===== config.mk =====
export PLATFORM = asap7
export DESIGN_NAME = var_shift_unit_flat
export DESIGN_NICKNAME = d
export VERILOG_FILES = /design/src/rtl/var_shift_pkg.sv /design/src/rtl/var_shift_unit_if.sv /design/src/rtl/var_shift_stage.sv /design/src/rtl/var_shift_unit.sv /design/src/flat_wrapper.sv
export SDC_FILE = /design/constraint.sdc
export NUM_CORES = 1
export LEC_CHECK = 0
export BUFFER_PORTS_ARGS = -buffer_cell BUFx2_ASAP7_75t_R
export CORE_UTILIZATION = 41
export CORNER = TC
export CTS_CLUSTER_DIAMETER = 40
export CTS_CLUSTER_SIZE = 28
export DETAILED_ROUTE_END_ITERATION = 16
export PLACE_DENSITY = 0.68
export SLEW_MARGIN = 15
export SYNTH_ARGS = -nofsm -noshare
export SYNTH_HDL_FRONTEND = slang
export SYNTH_SLANG_ARGS = --single-unit

===== constraint.sdc =====
# times in ps, capacitances in fF
create_clock -name clk -period 500 [get_ports clk]
set_clock_uncertainty 10 [all_clocks]
set_input_delay 100 -clock clk [delete_from_list [all_inputs] [get_ports clk]]
set_output_delay 100 -clock clk [all_outputs]
set_load 10 [all_outputs]

===== src/rtl/var_shift_pkg.sv =====
// Shared types for the variable shifter: mode encoding, per-op metadata, stage split.
// No logic and no latency here.
// No backpressure here; the handshake lives in var_shift_unit.
package var_shift_pkg;

  typedef enum logic [1:0] {
    MODE_SLL = 2'd0,
    MODE_SRL = 2'd1,
    MODE_SRA = 2'd2,
    MODE_ROL = 2'd3
  } mode_e;

  typedef struct packed {
    mode_e mode;
    logic  err;
  } meta_t;

  // Amount bits handled by the first stage; the second stage takes the rest.
  function automatic int split_bits(input int width);
    return $clog2(width) / 2;
  endfunction

endpackage


===== src/rtl/var_shift_unit_if.sv =====
// Operation/result handshake bundle for var_shift_unit.
// No latency; wires only.
// valid/ready on both sides; master drives operations and consumes results.
interface var_shift_unit_if #(
  parameter int WIDTH = 8,
  parameter int AMT_W = 8
);
  logic             in_valid;
  logic             in_ready;
  logic [WIDTH-1:0] in_data;
  logic [AMT_W-1:0] in_amt;
  logic [1:0]       in_mode;
  logic             out_valid;
  logic             out_ready;
  logic [WIDTH-1:0] out_data;
  logic             out_zero;
  logic             out_err;

  modport master (
    output in_valid, in_data, in_amt, in_mode, out_ready,
    input  in_ready, out_valid, out_data, out_zero, out_err
  );

  modport slave (
    input  in_valid, in_data, in_amt, in_mode, out_ready,
    output in_ready, out_valid, out_data, out_zero, out_err
  );
endinterface


===== src/rtl/var_shift_stage.sv =====
// One registered partial shift by in_sh; amounts >= WIDTH saturate (ROL wraps, VAR_SHIFT_ROTATE_EN).
// Latency 1 cycle.
// Holds its register whenever advance is low.
module var_shift_stage
  import var_shift_pkg::*;
#(
  parameter int WIDTH = 8,
  parameter int AMT_W = 8
) (
  input  logic             clk,
  input  logic             reset,
  input  logic             advance,
  input  logic             in_valid,
  input  logic [WIDTH-1:0] in_data,
  input  logic [AMT_W-1:0] in_amt,
  input  logic [AMT_W-1:0] in_sh,
  input  meta_t            in_meta,
  output logic             out_valid,
  output logic [WIDTH-1:0] out_data,
  output logic [AMT_W-1:0] out_amt,
  output meta_t            out_meta
);
  logic [31:0]      sh32;
  logic             ovf;
  logic [WIDTH-1:0] res;
`ifdef VAR_SHIFT_ROTATE_EN
  logic [31:0]        rot_amt;
  logic [2*WIDTH-1:0] dbl;
`endif

  always_comb begin
    sh32 = 32'(in_sh);
    ovf  = (sh32 >= WIDTH);
`ifdef VAR_SHIFT_ROTATE_EN
    // Shifting a doubled copy keeps rotation exact for non-power-of-two widths.
    rot_amt = sh32 % WIDTH;
    dbl     = {in_data, in_data} << rot_amt;
`endif
    case (in_meta.mode)
      MODE_SRL: res = ovf ? '0 : (in_data >> in_sh);
      MODE_SRA: res = ovf ? {WIDTH{in_data[WIDTH-1]}}
                          : $unsigned($signed(in_data) >>> in_sh);
`ifdef VAR_SHIFT_ROTATE_EN
      MODE_ROL: res = dbl[2*WIDTH-1:WIDTH];
`endif
      default:  res = ovf ? '0 : (in_data << in_sh);
    endcase
  end

  always_ff @(posedge clk or posedge reset) begin
    if (reset) begin
      out_valid <= 1'b0;
      out_data  <= '0;
      out_amt   <= '0;
      out_meta  <= '0;
    end else if (advance) begin
      out_valid <= in_valid;
      if (in_valid) begin
        out_data <= res;
        out_amt  <= in_amt;
        out_meta <= in_meta;
      end
    end
  end

endmodule


===== src/rtl/var_shift_unit.sv =====
// SLL/SRL/SRA/ROL variable shifter; ROL only with VAR_SHIFT_ROTATE_EN, else mode 3 = SLL + out_err.
// Latency 2 cycles, one op per cycle sustained.
// in_ready drops only when both stages are full and the output is stalled.
module var_shift_unit
  import var_shift_pkg::*;
#(
  parameter int WIDTH = 8,
  parameter int AMT_W = 8
) (
  input  logic            clk,
  input  logic            reset,
  var_shift_unit_if.slave bus
);
  localparam int               LO_BITS = split_bits(WIDTH);
  localparam logic [AMT_W-1:0] LO_MASK = AMT_W'((1 << LO_BITS) - 1);

  logic             s1_valid, s2_valid;
  logic             s1_advance, s2_advance;
  logic [WIDTH-1:0] s1_data, s2_data;
  logic [AMT_W-1:0] s1_amt, s2_amt;
  meta_t            in_meta, s1_meta, s2_meta;
  logic             unused_s2;

  assign s2_advance  = !s2_valid || bus.out_ready;
  assign s1_advance  = !s1_valid || s2_advance;
  assign bus.in_ready = s1_advance;

  always_comb begin
    in_meta.mode = mode_e'(bus.in_mode);
`ifdef VAR_SHIFT_ROTATE_EN
    in_meta.err  = 1'b0;
`else
    in_meta.err  = (bus.in_mode == 2'd3);
`endif
  end

  var_shift_stage #(.WIDTH(WIDTH), .AMT_W(AMT_W)) u_stage1 (
    .clk       (clk),
    .reset     (reset),
    .advance   (s1_advance),
    .in_valid  (bus.in_valid),
    .in_data   (bus.in_data),
    .in_amt    (bus.in_amt),
    .in_sh     (bus.in_amt & LO_MASK),
    .in_meta   (in_meta),
    .out_valid (s1_valid),
    .out_data  (s1_data),
    .out_amt   (s1_amt),
    .out_meta  (s1_meta)
  );

  // Stage 2 sees the full remaining amount, so it owns the saturation rules.
  var_shift_stage #(.WIDTH(WIDTH), .AMT_W(AMT_W)) u_stage2 (
    .clk       (clk),
    .reset     (reset),
    .advance   (s2_advance),
    .in_valid  (s1_valid),
    .in_data   (s1_data),
    .in_amt    (s1_amt),
    .in_sh     (s1_amt & ~LO_MASK),
    .in_meta   (s1_meta),
    .out_valid (s2_valid),
    .out_data  (s2_data),
    .out_amt   (s2_amt),
    .out_meta  (s2_meta)
  );

  assign bus.out_valid = s2_valid;
  assign bus.out_data  = s2_data;
  assign bus.out_err   = s2_meta.err;
  assign bus.out_zero  = s2_valid && (s2_data == '0);
  assign unused_s2     = ^{s2_amt, s2_meta.mode};

endmodule


===== src/flat_wrapper.sv =====
// flat-port wrapper written by rule: the top's interface ports become plain ports
module var_shift_unit_flat import var_shift_pkg::*;
#(
  parameter int WIDTH = 8,
  parameter int AMT_W = 8
)
  (clk, reset, bus_in_valid, bus_in_data, bus_in_amt, bus_in_mode, bus_out_ready, bus_in_ready, bus_out_valid, bus_out_data, bus_out_zero, bus_out_err);
  var_shift_unit_if #(.WIDTH(WIDTH), .AMT_W(AMT_W)) bus_i ();
  input  logic clk;
  input  logic reset;
  input wire logic [$bits(bus_i.in_valid)-1:0] bus_in_valid;
  input wire logic [$bits(bus_i.in_data)-1:0] bus_in_data;
  input wire logic [$bits(bus_i.in_amt)-1:0] bus_in_amt;
  input wire logic [$bits(bus_i.in_mode)-1:0] bus_in_mode;
  input wire logic [$bits(bus_i.out_ready)-1:0] bus_out_ready;
  output wire logic [$bits(bus_i.in_ready)-1:0] bus_in_ready;
  output wire logic [$bits(bus_i.out_valid)-1:0] bus_out_valid;
  output wire logic [$bits(bus_i.out_data)-1:0] bus_out_data;
  output wire logic [$bits(bus_i.out_zero)-1:0] bus_out_zero;
  output wire logic [$bits(bus_i.out_err)-1:0] bus_out_err;
  assign bus_i.in_valid = bus_in_valid;
  assign bus_i.in_data = bus_in_data;
  assign bus_i.in_amt = bus_in_amt;
  assign bus_i.in_mode = bus_in_mode;
  assign bus_i.out_ready = bus_out_ready;
  assign bus_in_ready = bus_i.in_ready;
  assign bus_out_valid = bus_i.out_valid;
  assign bus_out_data = bus_i.out_data;
  assign bus_out_zero = bus_i.out_zero;
  assign bus_out_err = bus_i.out_err;
  var_shift_unit #(.WIDTH(WIDTH), .AMT_W(AMT_W)) u_core (.clk(clk), .reset(reset), .bus(bus_i));
endmodule

==> metrics, run 1 <==
Worst-Skew Late Latency 50 ps; Synth cell types 37; yosys warns 1; chip height 10.6 µm; GP Congestion 0.561; post-synthesis sequential area ratio 36.7%; MaxCap Viol Count 0; most common cell after layout, fill and taps aside BUFx2; final setup fails 0; htree depth 2; f_max 2.80 GHz; first-pass GRT wire length 880 µm; CTS Root Cell BUFx2; Fin. Hold Viols 0; worst vdd ir 1.47 mV; Setup crit start u_core.u_stage2.out_data[7]; hold_buf cts 0; WP buf/inv 1; CTS clk-pin slew, worst paths 28 ps; DR vias 2227; Cells after Synth 227; hpwl dp 431 µm; Layout area overhead 16.3%; clock tree buffer depth 2; Post-Synthesis Cell Area 30.0 µm²; fin cells 346; Vias/cell 6.44; vias in the first global route 1989; share of cells above drive strength 1 32.4%; Worst Path Required 390 ps; final-stage net count 305; Die ar. 111 µm²; most numerous cell on the critical path AND4x1; CTS tree built; number of synthesized register bits 29; Hold/Removal Path Class flip-flop to flip-flop; status completed; critical path peak fanout 3; crit-path leading delay family simple AND/OR/NAND/NOR gates; DR iter-0 viols 38; setup bufs post-CTS 0; Core Box Area 71.0 µm²; crit path DAT 248 ps; n_diodes 0; Die Span X 10.6 µm; WS Path Type flip-flop to output port; Reg-to-Reg Start u_core.u_stage1.out_valid; pin count of the biggest net entering global routing 30; clock sink count 29; setup TNS 0 ps; I/O pin count 34; hold wc startpoint u_core.u_stage2.out_data[7]; DRT M2 WL 202 µm; post-CTS sizing 0; PD cells 6510 mW/mm²; ANT nets after route 0; final wirelength 547 µm; startpoint types flip-flop; WL M3 270 µm; Max-slew headroom 26.1%; row count 31; most frequent cells in the layout 38 x BUFx2, 29 x INVx1, 29 x DFFASRHQNx1, 29 x TIEHIx1, 21 x OA21x2; RSZ-0062 raised after global routing false; PortBufs 33; WL per Instance 1.58 µm; post-layout util 49.1%; static leakage 22.7 nW; worst-path cell chain AND4x1 > AND3x1 > AND4x1 > BUFx2; gr ovfl total 0; Avg Inst Size Synth 0.132 µm²; DR DRC count 0; slowest cell on the critical path DFFASRHQNx1; Detailed Routing Iterations Pass 1 3; CTS buffer count 5; flop-to-flop setup slack 169 ps; minimum clock period 358 ps; Slew Limit Fails 0; CP endpoint kind output port; placed cells 338; Initial Util 42.2%; WL M4 58 µm; final worst-path cycle share 71.5%; Total Routing Usage GR 6.18%; Max stage delay on crit path 70 ps; Worst Max-Slew Pin Slew 237 ps
==> power breakdown <==
part           internal (W)  leakage (nW)  switching, W   total, W
clock             0.0000318          1.13     0.0000235  0.0000553
combinational     0.0000327          16.4     0.0000510  0.0000837
sequential        0.0000727          5.22     0.0000154  0.0000881
==> state kept, by name, summed over array words and instances, names as in the netlist <==
register / count
u_core.u_stage1.out_data: 8
u_core.u_stage2.out_data: 8
u_core.u_stage1.out_amt: 7
u_core.u_stage1.out_meta: 3
u_core.u_stage1.out_valid: 1
u_core.u_stage2.out_meta: 1
u_core.u_stage2.out_valid: 1
==> per-layer routing <==
layer | vias to the layer above | part of all wire, % | global-route usage (%)
M1 | 881 | - | -
M2 | 1197 | 37 | 13.1
M3 | 134 | 49 | 12.4
M4 | 15 | 11 | 2.52
M5 | 0 | 2.7 | 2.20
M6 | 0 | 0 | 0
M7 | - | 0 | 0
==> final timing paths <==
| path | cells past startpoint | to |
|---|---|---|
| worst max-delay path | 4 | bus_out_zero |
| worst min-delay path | 1 | u_core.u_stage2.out_data[7] |
| max in group asynchronous | 2 | u_core.u_stage1.out_amt[6] |
| worst min register to register | 1 | u_core.u_stage2.out_data[7] |
| worst max register to register | 4 | u_core.u_stage1.out_data[0] |
| min in group asynchronous | 2 | u_core.u_stage2.out_meta[0] |
==> layout make-up <==
cell class              count  area [µm²]
flip-flops and latches     29        11.0
multi-input cells         155        16.2
clock buffers               8       0.919
tie cells                  29        1.27
inverters                  30        1.33
well taps                  62        1.81
fillers                   408        36.1
repair buffers             33        2.41
==> synth_stat cells, drive strengths merged <==
cell       count  area share [%]
AOI22          2            0.97
AO21          15             4.4
NAND2         20             5.8
AND2           8             2.5
OA22           2            0.97
XOR2           1            0.54
AND4          11             3.8
INV           30             4.4
AOI211         2             1.2
AND3          14             4.9
BUF           12             4.9
OR4            5             1.7
XNOR2          1            0.58
NOR2          10             2.9
AOI21          2            0.78
AO222          2             1.2
OA21          21             7.1
AND5           1            0.39
OA211          8             3.1
OAI21          8             3.1
TIEHI          1            0.15
NAND3          1            0.54
OAI22          1            0.49
OR3           12             3.6
DFFASRHQN     29              37
AO221          4             1.9
AO32           1            0.39
OR2            3            0.88
==> kinds of logic (layout without fill, tap and decap cells) <==
kind of cell / Yosys count / in the layout / synth area share [%]
AO/OA/AOI/OAI: 68 / 68 / 25.6
XOR/XNOR: 2 / 2 / 1.12
buffers and inverters: 42 / 71 / 9.29
flip-flops: 29 / 29 / 36.7
other: 1 / 29 / 0.146
AND/OR/NAND/NOR: 85 / 85 / 27.1
==> metrics by stage <==
| stage | setup WS, ps | hold slack, ps | area [µm²] | total power [W] |
|---|---|---|---|---|
| 4_1_cts | 139 | 48.1 | 34.9 | 0.000228 |
| 3_3_place_gp | 140 | 50.0 | 34.0 | 0.000173 |
| 6_report | 142 | 49.7 | 34.9 | 0.000227 |
| 5_1_grt | 133 | 45.9 | 34.9 | 0.000235 |
| 2_1_floorplan | 177 | 47.8 | 31.2 | 0.000164 |
| 3_5_place_dp | 135 | 51.2 | 34.0 | 0.000174 |
Power figures use the tool's default switching activity.
==> inputs of run 2 (changes only) <==
Clock period 500 ps to 370 ps, I/O delays scaled along.
==> run 2 against run 1 <==
Against the previous run:
- die area stayed put
- critical path depth unchanged
- cell area up 0.59%
- largest power group is now combinational cells
- total power grew 29%
- highest routed layer unchanged
- largest cell class unchanged
- cell count increased by 1.4%
- worst setup slack worse by 100 ps
- clock-buffer cell count fell by 1
==> metrics, run 2 (synthesized netlist as in run 1, its figures left out) <==
status completed; slowest cell on the critical path DFFASRHQNx1; most frequent cells in the layout 39 x BUFx2, 29 x INVx1, 29 x DFFASRHQNx1, 29 x TIEHIx1, 21 x OA21x2; htree depth 2; hold_buf cts 0; flop-to-flop setup slack 69 ps; CTS buffer count 5; FF/Latch Area 11.0 µm²; CTS tree built; worst-path cell chain AND4x1 > AND3x1 > AND4x1 > BUFx2; Slew Limit Fails 0; final setup fails 0; placed inst area 34.4 µm²; ANT nets after route 0; Max stage delay on crit path 69 ps; Vias/cell 6.32; MaxCap Viol Count 0; Max-slew headroom 71.2%; crit path DAT 246 ps; CP endpoint kind output port; row count 31; critical path peak fanout 3; worst-case hold path end point u_core.u_stage2.out_valid; first-pass GRT wire length 919 µm; f_max 3.03 GHz; Die Span X 10.6 µm; n_diodes 0; clock tree buffer depth 2; DR iter-0 viols 40; Fin. Hold Viols 0; final worst-path cycle share 89.1%; GP Congestion 0.568; Worst Path Required 286 ps; clock sink count 29; number of fillers in the final layout 414; hold wc startpoint bus_out_ready; DR DRC count 0; Layout area overhead 17.0%; RSZ-0062 raised after global routing false; most common cell after layout, fill and taps aside BUFx2; PD cells 8330 mW/mm²; leading registers by flop count u_core.u_stage1.out_data: 8 flops, u_core.u_stage2.out_data: 8 flops, u_core.u_stage1.out_amt: 7 flops; Total Routing Usage GR 6.34%; Die ar. 111 µm²; minimum clock period 330 ps; Detailed Routing Iterations Pass 1 2; share of cells above drive strength 1 33.6%; Initial Util 42.2%; post-layout util 49.4%; WL per Instance 1.57 µm; CTS clk-pin slew, worst paths 28 ps; Worst-Skew Late Latency 49 ps; PortBufs 33; static leakage 22.9 nW; final wirelength 550 µm; r2r endpoint u_core.u_stage1.out_amt[3]; hold depth 2; Tot Pwr 0.000292 W; startpoint types flip-flop; chip height 10.6 µm; WS Path Type flip-flop to output port; I/O pin count 34; area of the multi-input gates 16.2 µm²; Reg-to-Reg Start u_core.u_stage1.out_valid; setup bufs post-CTS 0; hpwl dp 444 µm; worst vdd ir 1.89 mV; Core Box Area 71.0 µm²; vias in the first global route 2081; most numerous cell on the critical path AND4x1; Worst Max-Slew Pin Slew 92.3 ps; Design Area, Final 35.1 µm²; final-stage net count 310; setup TNS 0 ps; worst reg-to-reg path cell count 4; pin count of the biggest net entering global routing 30; Hold/Removal Path Class primary input to flip-flop; post-CTS sizing 0; DR vias 2218; gr ovfl total 0; CTS Root Cell BUFx2
## run 2: cell types whose count changed in the layout (fill, tap and decap cells not counted), sizes merged
cell / delta
BUF: +4
INV: +1
## run 2: worst max-delay path: cells and delay by family (launching register included)
family                 cells  cell delay [ps]
buffers and inverters      1               38
and+or+nand+nor            3               89
DFF                        1               69
## run 2: worst max path at each step
stage	depth (start not counted)	slack [ps]	startpoint	endpoint
after floorplan	2	73	u_core.u_stage2.out_valid	bus_out_zero
after global placement	5	67	bus_out_ready	u_core.u_stage1.out_amt[3]
after detailed placement	5	65	bus_out_ready	u_core.u_stage1.out_amt[4]
after CTS	4	38	u_core.u_stage2.out_data[7]	bus_out_zero
after global routing	4	33	u_core.u_stage2.out_data[7]	bus_out_zero
final	4	40	u_core.u_stage2.out_data[7]	bus_out_zero
## run 2: metal layers
metal | wire length (µm) | global-route usage (%) | up-vias | part of all wire, %
M4 | 48 | 2.41 | 14 | 8.7
M3 | 271 | 12.6 | 106 | 49
M7 | 0 | 0 | - | 0
M1 | - | - | 889 | -
M2 | 216 | 14.0 | 1209 | 39
M6 | 0 | 0 | 0 | 0
M5 | 15 | 1.94 | 0 | 2.7
## run 2: final cells by class
cell class              instances  share of cell area [%]
multi-input cells             155                    46.1
well taps                      62                    5.15
tie cells                      29                    3.62
clock buffers                   7                    1.75
clock inverters                 1                   0.208
flip-flops and latches         29                    31.3
inverters                      30                    3.78
repair buffers                 38                    8.10
## run 2: power by group
part	switching, W	internal [W]
logic	0.0000725	0.0000461
registers	0.0000179	0.0000982
clock network	0.0000310	0.0000264
total	0.000121	0.000171
## run 2: through the flow
stage / hold slack (ps) / setup WS (ps) / cells
finish: 23.7 / 40.2 / 351
global route: 20.5 / 32.7 / 351
CTS: 22.2 / 37.9 / 351
detailed placement: 50.8 / 64.7 / 343
global placement: 50.0 / 67.0 / 343
floorplan: 47.8 / 73.4 / 255
==> inputs of run 3 (changes only) <==
Settings changed: MAX_ROUTING_LAYER set to M5.
==> run 3 against run 2 <==
Against the previous run:
- clock-buffer cell count is the same
- via count shrank 1.1%
- routed wire length grew 0.18%
- sequential share of layout area grew 0.065 points
- global-route usage grew 2.0 points
- sequential power is essentially flat
- worst hold slack gained 1.1 ps
- critical path depth is the same
- cell count shrank 0.28%
- die area is the same
- register-to-register slack gained 2 ps
- critical path type unchanged
==> metrics, run 3 (synthesized netlist as in run 1, its figures left out) <==
static leakage 22.8 nW; first-pass GRT wire length 937 µm; MaxCap Viol Count 0; crit path DAT 247 ps; Detailed Routing Iterations Pass 1 7; hold_buf cts 0; hpwl dp 445 µm; I/O pin count 34; Initial Util 42.2%; Gate power share 41.0%; clock tree buffer depth 2; Tot Pwr 0.000289 W; Net Sw Power 0.000120 W; final worst-path cycle share 89.4%; pin count of the biggest net entering global routing 30; post-CTS sizing 0; share of cells above drive strength 1 33.3%; Core Box Area 71.0 µm²; Worst-Skew Late Latency 48 ps; PD cells 8270 mW/mm²; most common cell after layout, fill and taps aside BUFx2; Seq pwr share 40.1%; sw frac 41.4%; DP Worst Slack 62.7 ps; DR iter-0 viols 49; leading registers by flop count u_core.u_stage1.out_data: 8 flops, u_core.u_stage2.out_data: 8 flops, u_core.u_stage1.out_amt: 7 flops; status completed; DR DRC count 0; WP buf/inv 1; placed cells 343; CTS buffer count 5; Slew Limit Fails 0; clock power share 18.9%; gr ovfl total 0; WS Path Type flip-flop to output port; f_max 3.02 GHz; most frequent cells in the layout 39 x BUFx2, 29 x INVx1, 29 x DFFASRHQNx1, 29 x TIEHIx1, 21 x OA21x2; internal power 0.000170 W; Fin. Hold Viols 0; fin cells 350; startpoint types flip-flop; Max stage delay on crit path 70 ps; CTS tree built; Worst Max-Slew Pin Slew 92.1 ps; CTS Root Cell BUFx2; htree depth 2; critical path peak fanout 3; n_diodes 0; vias in the first global route 2062; Layout area overhead 16.8%; crit-path leading delay family simple AND/OR/NAND/NOR gates; worst-path cell chain AND4x1 > AND3x1 > AND4x1 > BUFx2; Vias/cell 6.27; setup TNS 0 ps; ANT nets after route 0; minimum clock period 331 ps; Die Span X 10.6 µm; PortBufs 33; WL per Instance 1.57 µm; setup bufs post-CTS 0; final setup fails 0; final-stage net count 310; clock sink count 29; CP endpoint kind output port; chip height 10.6 µm; slowest cell on the critical path DFFASRHQNx1; Worst Path Required 286 ps; final setup margin 39.0 ps; row count 31; Hold/Removal Path Class primary input to flip-flop; worst vdd ir 1.77 mV; DR vias 2193; Max-slew headroom 71.2%; CTS clk-pin slew, worst paths 27 ps; most numerous cell on the critical path AND4x1; GP Congestion 0.647; Total Routing Usage GR 8.38%; post-layout util 49.3%; final wirelength 551 µm; RSZ-0062 raised after global routing false; Die ar. 111 µm²
-- run 3: cell count changes in the layout (fill, tap and decap cells not counted) --
cell	before	now
INVx3	1	0
-- run 3: cell type report --
type | instances | area, µm²
Sequential cell | 29 | 11.0
Clock buffer | 7 | 0.612
Tie cell | 29 | 1.27
Tap cell | 62 | 1.81
Timing Repair Buffer | 38 | 2.84
Multi-Input combinational cell | 155 | 16.2
Fill cell | 412 | 36.0
Inverter | 30 | 1.33
-- run 3: final timing paths --
check | depth (start not counted) | start | slack [ps] | endpoint
setup / recovery | 4 | u_core.u_stage2.out_data[7] | 39 | bus_out_zero
hold / removal | 2 | bus_out_ready | 25 | u_core.u_stage2.out_valid
min in group asynchronous | 3 | reset | 42 | u_core.u_stage2.out_meta[0]
setup reg to reg | 4 | u_core.u_stage1.out_valid | 71 | u_core.u_stage1.out_amt[4]
max in group asynchronous | 3 | reset | 276 | u_core.u_stage1.out_amt[5]
hold reg to reg | 1 | u_core.u_stage2.out_data[2] | 49 | u_core.u_stage2.out_data[2]
-- run 3: power groups by stage --
stage	clock network (W)	registers, W	logic, W
2_1_floorplan	0	0.000114	0.000107
3_3_place_gp	0	0.000118	0.000118
3_5_place_dp	0	0.000119	0.000119
4_1_cts	0.0000563	0.000116	0.000119
5_1_grt	0.0000593	0.000117	0.000124
6_report	0.0000548	0.000116	0.000119
-- run 3: per-layer routing --
layer | track usage, % | part of all wire (%) | wire [µm]
M7 | - | 0 | 0
M6 | - | 0 | 0
M5 | 1.90 | 2.7 | 15
M4 | 2.08 | 6.0 | 33
M3 | 12.6 | 49 | 271
M2 | 14.8 | 42 | 229
-- run 3: per-stage QoR --
| step | area, µm² | hold WS [ps] |
|---|---|---|
| floorplan | 31.2 | 47.8 |
| finish | 35.0 | 24.9 |
| global route | 35.0 | 20.9 |
| detailed placement | 34.4 | 50.9 |
| global placement | 34.4 | 50.0 |
| CTS | 35.0 | 23.6 |
